--- config.mk ---
export PLATFORM = ihp-sg13g2
export DESIGN_NAME = dp_iso_lane_scrambler
export DESIGN_NICKNAME = d
export VERILOG_FILES = /design/src/rtl/dp_iso_lane_scrambler.sv
export SDC_FILE = /design/constraint.sdc
export NUM_CORES = 1
export LEC_CHECK = 0
export BUFFER_PORTS_ARGS = -buffer_cell sg13g2_buf_2
export CAP_MARGIN = 20
export CORE_MARGIN = 20
export CORE_UTILIZATION = 58
export CTS_CLUSTER_DIAMETER = 120
export DETAILED_ROUTE_END_ITERATION = 7
export GPL_ROUTABILITY_DRIVEN = 0
export PLACE_DENSITY_LB_ADDON = 0.25
export SETUP_SLACK_MARGIN = 0.05
export SYNTH_ARGS = -nofsm -noshare
export SYNTH_HDL_FRONTEND = slang
export SYNTH_SLANG_ARGS = --single-unit
--- constraint.sdc ---
create_clock -name clk -period 1.07 [get_ports clk]
set_input_delay 0.214 -clock clk [delete_from_list [all_inputs] [get_ports clk]]
set_output_delay 0.214 -clock clk [all_outputs]
set_load 0.05 [all_outputs]
--- src/rtl/dp_iso_lane_scrambler.sv ---
// Four-lane DisplayPort main-link scrambler: per-lane 16-bit Galois LFSR keys data symbols,
// control symbols pass through, SR reseeds its own lane; one registered pipeline stage.
module dp_iso_lane_scrambler #(
  parameter int                        AUX_DATA_WIDTH = 8,
  parameter logic [AUX_DATA_WIDTH-1:0] SR_CODE        = 8'h1C,
  parameter logic [15:0]               LFSR_SEED      = 16'hFFFF
) (
  input  logic                      clk,
  input  logic                      rst_n,
  input  logic                      scramble_en,
  input  logic [2:0]                lane_count,
  input  logic                      sym_valid,
  input  logic [AUX_DATA_WIDTH-1:0] iso_symbols_lane0,
  input  logic [AUX_DATA_WIDTH-1:0] iso_symbols_lane1,
  input  logic [AUX_DATA_WIDTH-1:0] iso_symbols_lane2,
  input  logic [AUX_DATA_WIDTH-1:0] iso_symbols_lane3,
  input  logic                      control_sym_flag_lane0,
  input  logic                      control_sym_flag_lane1,
  input  logic                      control_sym_flag_lane2,
  input  logic                      control_sym_flag_lane3,
  output logic                      scr_valid,
  output logic [AUX_DATA_WIDTH-1:0] scr_symbols_lane0,
  output logic [AUX_DATA_WIDTH-1:0] scr_symbols_lane1,
  output logic [AUX_DATA_WIDTH-1:0] scr_symbols_lane2,
  output logic [AUX_DATA_WIDTH-1:0] scr_symbols_lane3,
  output logic                      scr_control_sym_flag_lane0,
  output logic                      scr_control_sym_flag_lane1,
  output logic                      scr_control_sym_flag_lane2,
  output logic                      scr_control_sym_flag_lane3
);

  // Eight LSB-first Galois steps of x^16+x^5+x^4+x^3+1; returns {key_byte, next_state}.
  function automatic logic [23:0] lfsr_adv8(input logic [15:0] state);
    logic [15:0] s;
    logic [7:0]  k;
    s = state;
    k = 8'h00;
    for (int i = 0; i < 8; i++) begin
      k[i] = s[15];
      s    = {s[14:0], s[15]} ^ (s[15] ? 16'h0038 : 16'h0000);
    end
    return {k, s};
  endfunction

  logic [AUX_DATA_WIDTH-1:0] w_in       [4];
  logic                      w_flag_in  [4];
  logic [3:0]                w_active;
  logic [15:0]               r_lfsr     [4];
  logic [15:0]               w_lfsr_nxt [4];
  logic [AUX_DATA_WIDTH-1:0] r_sym      [4];
  logic [AUX_DATA_WIDTH-1:0] w_sym_nxt  [4];
  logic                      r_flag     [4];
  logic                      w_flag_nxt [4];
  logic                      r_valid;

  // Lane gathering and active-lane mask; unsupported counts fall back to four lanes.
  always_comb begin
    w_in[0]      = iso_symbols_lane0;
    w_in[1]      = iso_symbols_lane1;
    w_in[2]      = iso_symbols_lane2;
    w_in[3]      = iso_symbols_lane3;
    w_flag_in[0] = control_sym_flag_lane0;
    w_flag_in[1] = control_sym_flag_lane1;
    w_flag_in[2] = control_sym_flag_lane2;
    w_flag_in[3] = control_sym_flag_lane3;
    case (lane_count)
      3'd1:    w_active = 4'b0001;
      3'd2:    w_active = 4'b0011;
      default: w_active = 4'b1111;
    endcase
  end

  // Per-lane next-state: inactive and bypassed lanes sit at the seed, SR reseeds.
  always_comb begin
    for (int n = 0; n < 4; n++) begin
      logic [23:0] w_adv;
      w_adv         = lfsr_adv8(r_lfsr[n]);
      w_lfsr_nxt[n] = r_lfsr[n];
      w_sym_nxt[n]  = r_sym[n];
      w_flag_nxt[n] = r_flag[n];
      if (sym_valid) begin
        if (!w_active[n]) begin
          w_lfsr_nxt[n] = LFSR_SEED;
          w_sym_nxt[n]  = '0;
          w_flag_nxt[n] = 1'b0;
        end else if (!scramble_en) begin
          w_lfsr_nxt[n] = LFSR_SEED;
          w_sym_nxt[n]  = w_in[n];
          w_flag_nxt[n] = w_flag_in[n];
        end else if (w_flag_in[n] && (w_in[n] == SR_CODE)) begin
          w_lfsr_nxt[n] = LFSR_SEED;
          w_sym_nxt[n]  = w_in[n];
          w_flag_nxt[n] = 1'b1;
        end else if (w_flag_in[n]) begin
          w_lfsr_nxt[n] = w_adv[15:0];
          w_sym_nxt[n]  = w_in[n];
          w_flag_nxt[n] = 1'b1;
        end else begin
          w_lfsr_nxt[n] = w_adv[15:0];
          w_sym_nxt[n]  = w_in[n] ^ AUX_DATA_WIDTH'(w_adv[23:16]);
          w_flag_nxt[n] = 1'b0;
        end
      end else begin
        w_lfsr_nxt[n] = r_lfsr[n];
      end
    end
  end

  // Pipeline and LFSR state registers.
  always_ff @(posedge clk or negedge rst_n) begin
    if (!rst_n) begin
      r_valid <= 1'b0;
      for (int n = 0; n < 4; n++) begin
        r_lfsr[n] <= LFSR_SEED;
        r_sym[n]  <= '0;
        r_flag[n] <= 1'b0;
      end
    end else begin
      r_valid <= sym_valid;
      for (int n = 0; n < 4; n++) begin
        r_lfsr[n] <= w_lfsr_nxt[n];
        r_sym[n]  <= w_sym_nxt[n];
        r_flag[n] <= w_flag_nxt[n];
      end
    end
  end

  assign scr_valid                  = r_valid;
  assign scr_symbols_lane0          = r_sym[0];
  assign scr_symbols_lane1          = r_sym[1];
  assign scr_symbols_lane2          = r_sym[2];
  assign scr_symbols_lane3          = r_sym[3];
  assign scr_control_sym_flag_lane0 = r_flag[0];
  assign scr_control_sym_flag_lane1 = r_flag[1];
  assign scr_control_sym_flag_lane2 = r_flag[2];
  assign scr_control_sym_flag_lane3 = r_flag[3];

endmodule
==> results by group, run 1 <==
Status
  – Status: complete, but fails checks
  – Violated checks: max-fanout violations

Power and ir drop
  – Peak supply drop: 0.0234 V
  – Leakage: 394 nW
  – PD cells: 1040 nW/um^2

Worst setup path
  – CP max FO: 2
  – Slowest stage delay, CP: 0.21 ns
  – Crit. path cell count: 1
  – FF-to-FF path depth: 4
  – Reg-to-reg critical path startpoint: r_lfsr[59]$_DFFE_PN1P_
  – Critical Path RT: 0.86 ns
  – Worst Setup SP: scr_control_sym_flag_lane1$_DFFE_PN0P_
  – CP Launch Type: flop
  – CP Cell Sequence: buf_2
  – Critical path class: flop to primary output
  – CP Capture Point: scr_control_sym_flag_lane1
  – Worst EP arrival: 0.70 ns
  – Reg2reg end: r_lfsr[56]$_DFFE_PN1P_
  – Buf/Inv on CP: 1
  – Crit path capture type: primary output
  – Slowest-stage cell, CP: dfrbpq_1
  – R2r setup slk: 0.18 ns
  – Top cell family by delay on the critical path: flip-flops

Synthesis
  – Synth Flop Type: dfrbpq_1
  – Main area contributors after synthesis: dfrbpq_1 (51%), xnor2_1 (14%), nand2b_1 (8.2%)
  – Synth cell types: 24
  – Mapped Cells: 558
  – Yosys reg bits: 101
  – Average cell area after synthesis: 17.5 um^2
  – Top cell type's share of synthesized area: 50.7%
  – Most common cell in the netlist: dfrbpq_1
  – Top post-synthesis cells by count: dfrbpq_1 (101), xnor2_1 (97), nand2b_1 (88), o21ai_1 (86), nor2_1 (43)
  – Ys Warns: 1
  – Top cell type by total area after synthesis: dfrbpq_1
  – Synthesized cell area: 9770 um^2
  – Mapped Nets: 601
  – Post-synthesis sequential area ratio: 50.7%

Floorplanning
  – Row cnt: 33
  – Core area: 16,200 um^2
  – Die Footprint: 28,800 um^2
  – # IOs: 80
  – Tap cells: 0
  – Die Y: 170 um
  – Initial Util: 60.4%
  – Die width: 170 um

Cells and area
  – Post-layout nets: 715
  – Multi-input logic area: 4160 um^2
  – Synth-to-Final Area Change: 12.7%
  – Fraction of layout cells with a size suffix above 1: 18.8%
  – Register area: 4950 um^2
  – # diodes: 0
  – Finished Layout Cells: 681
  – Filler Cell Count: 779
  – Final Instance Area: 11,000 um^2

Placement
  – DP Cell Count: 653
  – Post-place setup slack: -0.0642 ns
  – Dpl hpwl: 13,300 um
  – Placement Cell Area: 10,600 um^2
  – Buffers added on ports: 79

Timing
  – Tcrit/Tclk final: 85.8%
  – Final hold violations: 0
  – Slew Viols, Final: 0
  – Fmax: 1.09 GHz
  – Max-fanout violation count: 1
  – RSZ-0062 raised after global routing: false
  – Slew headroom: 90.8%
  – Setup TNS: 0 ns
  – Worst-margin pin slew: 0.231 ns
  – Clk_skew: 0.00849 ns
  – Endpoints failing setup: 0
  – PnR worst setup slack: 0.152 ns
  – Post-layout min period: 0.918 ns

Route
  – Metal2 wire length: 9110 um
  – DR WL/cell: 24.7 um
  – Vias: 3,946
  – Via density: 5.79
  – DRT iter0 DRCs: 197
  – DR WL Metal3: 7450 um
  – Antenna viol nets, final: 0
  – DRC: 0
  – Drt pass-1 iters: 4
  – Routed WL: 16,800 um
  – Metal4 Wirelength: 240 um

CTS
  – Post-CTS Hold Buffers: 0
  – Root buf cell: buf_4
  – Num CTS Buffers: 17
  – Maximum clock path buffer count: 2
  – Clock-pin slew on the worst setup and hold paths: 0.04 ns
  – Post-CTS Resized: 0
  – Post-CTS Setup Bufs: 0
  – H-tree depth: 4
  – # clock sinks: 101
  – Worst skew pair latency: 0.34 ns
  – CTS tree: done

Hold path
  – Hold Crit Start: control_sym_flag_lane0
  – Min-Delay Path Class: input pin to flop

Flow run
  – Max Cap Violations: 0

Global route
  – Total grt overflow: 0
  – First-pass GRT wire length: 26,300 um
  – Largest net degree at the start of global routing: 17
  – Initial antenna violation count: 0
  – Gr usage total: 7.99%
  – Via count of the first global-routing pass: 4,070
==> power by group <==
| group | internal, W | switching, W | total, W |
|---|---|---|---|
| Sequential | 0.00620 | 0.000534 | 0.00674 |
| Clock | 0.00116 | 0.000928 | 0.00209 |
| Combinational | 0.00121 | 0.00135 | 0.00256 |
| Total | 0.00857 | 0.00282 | 0.0114 |
==> worst register-to-register path, stage delays in order, from the launching register on <==
cell	delay [ns]
dfrbpq_1	0.26
xnor2_1	0.21
xnor2_1	0.14
nand2_1	0.07
o21ai_1	0.09
==> sequential cells by signal (all words and copies together), names as in the netlist <==
name	cells
r_lfsr	64
scr_symbols_lane0	8
scr_symbols_lane1	8
scr_symbols_lane2	8
scr_symbols_lane3	8
scr_control_sym_flag_lane0	1
scr_control_sym_flag_lane1	1
scr_control_sym_flag_lane2	1
scr_control_sym_flag_lane3	1
scr_valid	1
==> area by class of cell <==
type | instances | area share [%]
timing repair buffer | 139 | 11.9
clock buffer | 17 | 3.56
sequential | 101 | 45.0
inverter | 24 | 1.19
clock inverter | 11 | 0.544
multi-input combinational | 389 | 37.8
==> metrics by stage <==
step | hold slack, ns | total power [W] | util, %
2_1_floorplan | 0.246 | 0.00868 | -
3_3_place_gp | 0.277 | 0.00925 | 65.3
3_5_place_dp | 0.282 | 0.00935 | 65.3
4_1_cts | 0.0692 | 0.0114 | 68.1
5_1_grt | 0.0515 | 0.0118 | 68.1
6_report | 0.0809 | 0.0114 | 68.1
==> kinds of logic after synthesis <==
group	synth area share, %
simple gates	14.8
xor+xnor	17.4
compound gates	10.2
flops	50.7
buf+inv	6.72
mux	0.186
==> metal layers <==
layer	GRT usage, %	share of wire, %
Metal2	20.8	54
Metal3	12.2	44
Metal4	0	1.4
Metal5	0	0.024
==> worst min-delay path by stage <==
stage,endpoint,cells past startpoint
finish,scr_control_sym_flag_lane0$_DFFE_PN0P_,2
global route,scr_control_sym_flag_lane0$_DFFE_PN0P_,2
CTS,scr_control_sym_flag_lane0$_DFFE_PN0P_,2
detailed placement,scr_symbols_lane1[6]$_DFFE_PN0P_,2
global placement,r_lfsr[54]$_DFFE_PN1P_,2
floorplan,scr_valid$_DFF_PN0_,0
==> layout by cell type (no fill, tap or decap), types with 12 or more instances in the layout <==
master and count:
dfrbpq_1 101, xnor2_1 97, buf_2 91, nand2b_1 88, o21ai_1 86, nor2_1 43, buf_1 38, inv_1 35
buf_8 23, xor2_1 20, nand2_1 12
Note: power is estimated with default switching activity, not from simulation.
==> run 2, diff against run 1 <==
Settings changed: CORE_ASPECT_RATIO set to 0.75, CORE_UTILIZATION 58 to 40.
==> results by group, run 2 (same netlist as run 1, synthesis figures left out) <==
Timing
  – Clk_skew: 0.00351 ns
  – Post-layout min period: 0.869 ns
  – Fmax: 1.15 GHz
  – Endpoints failing setup: 0
  – Setup TNS: 0 ns
  – Max-fanout violation count: 1
  – Final hold violations: 0
  – Tcrit/Tclk final: 81.2%
  – Worst-margin pin slew: 0.229 ns
  – RSZ-0062 raised after global routing: false
  – Slew Viols, Final: 0
  – Slew headroom: 90.9%

CTS
  – # clock sinks: 101
  – Num CTS Buffers: 17
  – Worst skew pair latency: 0.29 ns
  – Post-CTS Setup Bufs: 0
  – Post-CTS Hold Buffers: 0
  – Clock-pin slew on the worst setup and hold paths: 0.03 ns
  – Post-CTS Resized: 0
  – H-tree depth: 4
  – Root buf cell: buf_8
  – Maximum clock path buffer count: 2
  – CTS tree: done

Worst setup path
  – Top cell family by delay on the critical path: flip-flops
  – Critical path class: flop to primary output
  – CP max FO: 2
  – Reg-to-reg critical path startpoint: r_lfsr[58]$_DFFE_PN1P_
  – Slowest stage delay, CP: 0.20 ns
  – Slowest-stage cell, CP: dfrbpq_1
  – CP Launch Type: flop
  – Buf/Inv on CP: 1
  – Crit path capture type: primary output
  – Critical Path RT: 0.86 ns
  – Worst Setup SP: scr_symbols_lane2[7]$_DFFE_PN0P_
  – CP Cell Sequence: buf_2
  – Worst EP arrival: 0.66 ns

Cells and area
  – Finished Layout Cells: 685
  – Most common cell after layout, fill and taps aside: dfrbpq_1
  – Final Instance Area: 11,300 um^2
  – Synth-to-Final Area Change: 16.1%
  – # diodes: 0
  – Most frequent cells in the layout: dfrbpq_1 (101), xnor2_1 (97), buf_2 (97)
  – Largest register by flop count: r_lfsr
  – Largest register FFs: 64
  – Filler Cell Count: 1,403
  – Fraction of layout cells with a size suffix above 1: 19.3%
  – Post-layout nets: 719
  – Util after Layout: 47.6%

Global route
  – Initial antenna violation count: 0
  – Gr usage total: 6.27%
  – Via count of the first global-routing pass: 4,232
  – First-pass GRT wire length: 28,100 um
  – Total grt overflow: 0
  – Largest net degree at the start of global routing: 17

Route
  – Routed WL: 17,700 um
  – DR WL/cell: 25.9 um
  – Via density: 5.68
  – Vias: 3,894
  – Antenna viol nets, final: 0
  – DRC: 0
  – DRT iter0 DRCs: 97
  – Drt pass-1 iters: 4

Floorplanning
  – Row cnt: 35
  – Initial Util: 41.0%
  – Core area: 23,800 um^2
  – Die width: 220 um
  – Die Y: 175 um
  – Tap cells: 0
  – # IOs: 80
  – Die Footprint: 38,600 um^2

Flow run
  – Max Cap Violations: 0

Placement
  – Placement Cell Area: 10,500 um^2
  – Dpl hpwl: 14,000 um
  – DP Cell Count: 657
  – Buffers added on ports: 79

Power and ir drop
  – Power Total: 0.0127 W
  – Net Sw Frac: 23.6%
  – Net switching power: 0.00298 W
  – Logic pwr share: 19.9%
  – PD cells: 1120 nW/um^2
  – Peak supply drop: 0.0322 V
  – P_int: 0.00968 W
  – Leakage: 846 nW
  – Seq pwr share: 53.3%
  – Clock Power Share: 26.8%

Hold path
  – Min-Delay Path Class: input pin to flop
  – Hold Crit Start: control_sym_flag_lane2

Status
  – Status: complete, but fails checks
  – Violated checks: max-fanout violations
[run 2: final timing paths]
check	slack [ns]	endpoint	depth (start not counted)
max	0.20	scr_symbols_lane2[7]	1
min	0.12	scr_control_sym_flag_lane2$_DFFE_PN0P_	3
max reg2reg	0.24	r_lfsr[53]$_DFFE_PN1P_	4
min reg2reg	0.29	scr_symbols_lane1[3]$_DFFE_PN0P_	2
max in group asynchronous	0.51	scr_symbols_lane1[1]$_DFFE_PN0P_	3
min in group asynchronous	0.25	r_lfsr[20]$_DFFE_PN1P_	2
[run 2: through the flow]
| step | setup slack [ns] | hold slack [ns] |
|---|---|---|
| floorplan | 0.172 | 0.246 |
| global placement | -0.0244 | 0.278 |
| detailed placement | -0.0413 | 0.281 |
| CTS | 0.169 | 0.110 |
| global route | 0.141 | 0.115 |
| finish | 0.201 | 0.123 |
[run 2: routing by layer]
layer	track usage, %	vias to the layer above	wire [um]
Metal5	0	-	0
Metal4	0.0229	0	105
Metal3	11.1	36	8450
Metal2	14.3	1770	9160
Metal1	-	2088	-
[run 2: area by class of cell]
type	instances	area (um^2)	area share (%)
Timing Repair Buffer	143	1290	11.4
Inverter	24	131	1.15
Multi-Input combinational cell	389	4160	36.7
Clock inverter	11	59.9	0.528
Sequential cell	101	4950	43.6
Clock buffer	17	749	6.61
[run 2: power by group through the flow]
stage | clock (W) | combinational (W) | sequential [W]
2_1_floorplan | 0 | 0.00183 | 0.00684
3_3_place_gp | 0 | 0.00248 | 0.00679
3_5_place_dp | 0 | 0.00251 | 0.00681
4_1_cts | 0.00346 | 0.00253 | 0.00677
5_1_grt | 0.00359 | 0.00276 | 0.00684
6_report | 0.00339 | 0.00252 | 0.00676
==> run 3, diff against run 2 <==
Settings changed: ABC_AREA set to 1.
Clock period 1.07 ns to 0.9 ns, I/O delays scaled along.
==> results by group, run 3 <==
Placement
  – Post-place setup slack: -0.160 ns
  – Dpl hpwl: 15,600 um
  – Buffers added on ports: 79
  – DP Cell Count: 927
  – Placement Cell Area: 12,300 um^2

Floorplanning
  – Tap cells: 0
  – Die width: 232 um
  – # IOs: 80
  – Die Footprint: 42,600 um^2
  – Initial Util: 41.2%
  – Row cnt: 37
  – Core area: 26,800 um^2
  – Die Y: 184 um

Worst setup path
  – Top cell family by delay on the critical path: flip-flops
  – Critical Path RT: 0.72 ns
  – Reg2reg end: r_lfsr[52]$_DFFE_PN1P_
  – FF-to-FF path depth: 6
  – Worst Setup SP: scr_symbols_lane1[5]$_DFFE_PN0P_
  – R2r setup slk: 0.10 ns
  – CP max FO: 2
  – Buf/Inv on CP: 1
  – Slowest stage delay, CP: 0.19 ns
  – Worst EP arrival: 0.64 ns
  – Slowest-stage cell, CP: dfrbpq_1
  – Critical path class: flop to primary output
  – Crit path capture type: primary output
  – Reg-to-reg critical path startpoint: r_lfsr[60]$_DFFE_PN1P_
  – CP Cell Sequence: buf_2
  – CP Launch Type: flop

Cells and area
  – # diodes: 0
  – Multi-input logic area: 5200 um^2
  – Filler Cell Count: 1,567
  – Register area: 5000 um^2
  – Largest register by flop count: r_lfsr
  – Synth-to-Final Area Change: 22.0%
  – Finished Layout Cells: 961
  – Fraction of layout cells with a size suffix above 1: 23.3%
  – Final Instance Area: 13,500 um^2
  – Util after Layout: 50.3%
  – Post-layout nets: 995
  – Most frequent cells in the layout: nand2_1 (258), nor2_1 (111), buf_2 (73)
  – Largest register FFs: 64
  – Most common cell after layout, fill and taps aside: nand2_1

Timing
  – Clk_skew: 0.00872 ns
  – RSZ-0062 raised after global routing: true
  – Worst-margin pin slew: 0.224 ns
  – Slew Viols, Final: 0
  – Setup TNS: 0 ns
  – PnR worst setup slack: 0.0820 ns
  – Fmax: 1.22 GHz
  – Endpoints failing setup: 0
  – Final hold violations: 0
  – Slew headroom: 91.1%
  – Tcrit/Tclk final: 90.9%
  – Max-fanout violation count: 1
  – Post-layout min period: 0.818 ns

Route
  – Via density: 5.30
  – Vias: 5,095
  – DRT iter0 DRCs: 149
  – DR WL/cell: 21.1 um
  – DRC: 0
  – Drt pass-1 iters: 4
  – Routed WL: 20,200 um
  – Antenna viol nets, final: 0

CTS
  – H-tree depth: 4
  – CTS tree: done
  – Root buf cell: buf_8
  – Num CTS Buffers: 17
  – # clock sinks: 101
  – Maximum clock path buffer count: 2
  – Worst skew pair latency: 0.30 ns
  – Clock-pin slew on the worst setup and hold paths: 0.03 ns

Hold path
  – Hold Crit Depth: 3
  – WHS Endpoint: scr_symbols_lane0[2]$_DFFE_PN0P_
  – Min-Delay Path Class: input pin to flop
  – Hold Crit Start: iso_symbols_lane0[2]

Synthesis
  – Top cell type by total area after synthesis: dfrbpq_1
  – Synthesized cell area: 11,000 um^2
  – Top post-synthesis cells by count: nand2_1 (258), nor2_1 (113), dfrbpq_1 (101), inv_1 (46), o21ai_1 (42)
  – Synth cell types: 25
  – Average cell area after synthesis: 13.9 um^2
  – Ys Warns: 1
  – Post-synthesis sequential area ratio: 44.8%
  – Yosys reg bits: 101
  – Synth Flop Type: dfrbpq_1
  – Mapped Cells: 792
  – Most common cell in the netlist: nand2_1
  – Main area contributors after synthesis: dfrbpq_1 (45%), nand2_1 (17%), nor2_1 (7.4%)
  – Mapped Nets: 835
  – Top cell type's share of synthesized area: 44.8%

Global route
  – Initial antenna violation count: 0
  – Gr usage total: 6.44%
  – Largest net degree at the start of global routing: 17
  – First-pass GRT wire length: 32,700 um
  – Total grt overflow: 0
  – Via count of the first global-routing pass: 5,384

Status
  – Status: complete, but fails checks
  – Violated checks: max-fanout violations

Power and ir drop
  – Peak supply drop: 0.0251 V
  – PD cells: 1080 nW/um^2
  – Leakage: 919 nW

Flow run
  – Max Cap Violations: 0
run 3: cell count changes in the layout (fill, tap and decap cells not counted), moves of 24 or more:
cell,delta
nor2_1,+68
o21ai_1,-44
dfrbpq_2,+30
dfrbpq_1,-30
xnor2_1,-56
nand2_2,+36
buf_1,+27
nand2_1,+246
nand2b_1,-67
buf_2,-24
buf_4,+25
run 3: worst max-delay path by stage:
stage                                       endpoint  slack, ns  cells past startpoint
floorplan           scr_symbols_lane2[0]$_DFFE_PN0P_       0.06                     10
global placement    scr_symbols_lane2[6]$_DFFE_PN0P_      -0.16                      7
detailed placement  scr_symbols_lane2[6]$_DFFE_PN0P_      -0.16                      7
CTS                             scr_symbols_lane0[2]       0.05                      1
global route                  r_lfsr[52]$_DFFE_PN1P_       0.04                      6
finish                          scr_symbols_lane1[5]       0.08                      1
run 3: cell type report:
| cell class | count | area share (%) |
|---|---|---|
| clock buffers | 17 | 5.57 |
| clock inverters | 11 | 0.445 |
| inverters | 48 | 2.05 |
| multi-input cells | 590 | 38.6 |
| flip-flops and latches | 101 | 37.2 |
| repair buffers | 194 | 16.1 |
run 3: cells by family (layout without fill, tap and decap cells):
logic type	Yosys count	after routing	share of synthesized area, %
simple gates	448	448	31.5
buf+inv	101	270	8.11
compound gates	65	65	5.39
flops	101	101	44.8
xor+xnor	77	77	10.1
run 3: stage by stage:
step           total power, W  hold slack [ns]
2_1_floorplan         0.00947            0.212
3_3_place_gp           0.0102            0.278
3_5_place_dp           0.0103            0.283
4_1_cts                0.0144           0.0791
5_1_grt                0.0152           0.0891
6_report               0.0145            0.104
run 3: repair_timing:
item | CTS | global route
gates resized for setup | 1 | 70
cloned | 0 | 0
setup buffers | 0 | 6
hold buffers | 0 | 0
endpoints found under the setup margin | 1 | 53
pin swaps | 0 | 7
run 3: metal layers:
metal	up-vias	share of wire (%)	track usage, %	wire length [um]
Metal1	2802	-	-	-
Metal2	2245	53	15.5	10800
Metal3	48	46	10.8	9250
Metal4	0	0.85	0	173
Metal5	-	0	0	0
run 3: where the power goes:
part,switching [W],internal [W],total (W)
sequential,0.000480,0.00709,0.00757
clock,0.00138,0.00270,0.00408
combinational,0.00160,0.00127,0.00288
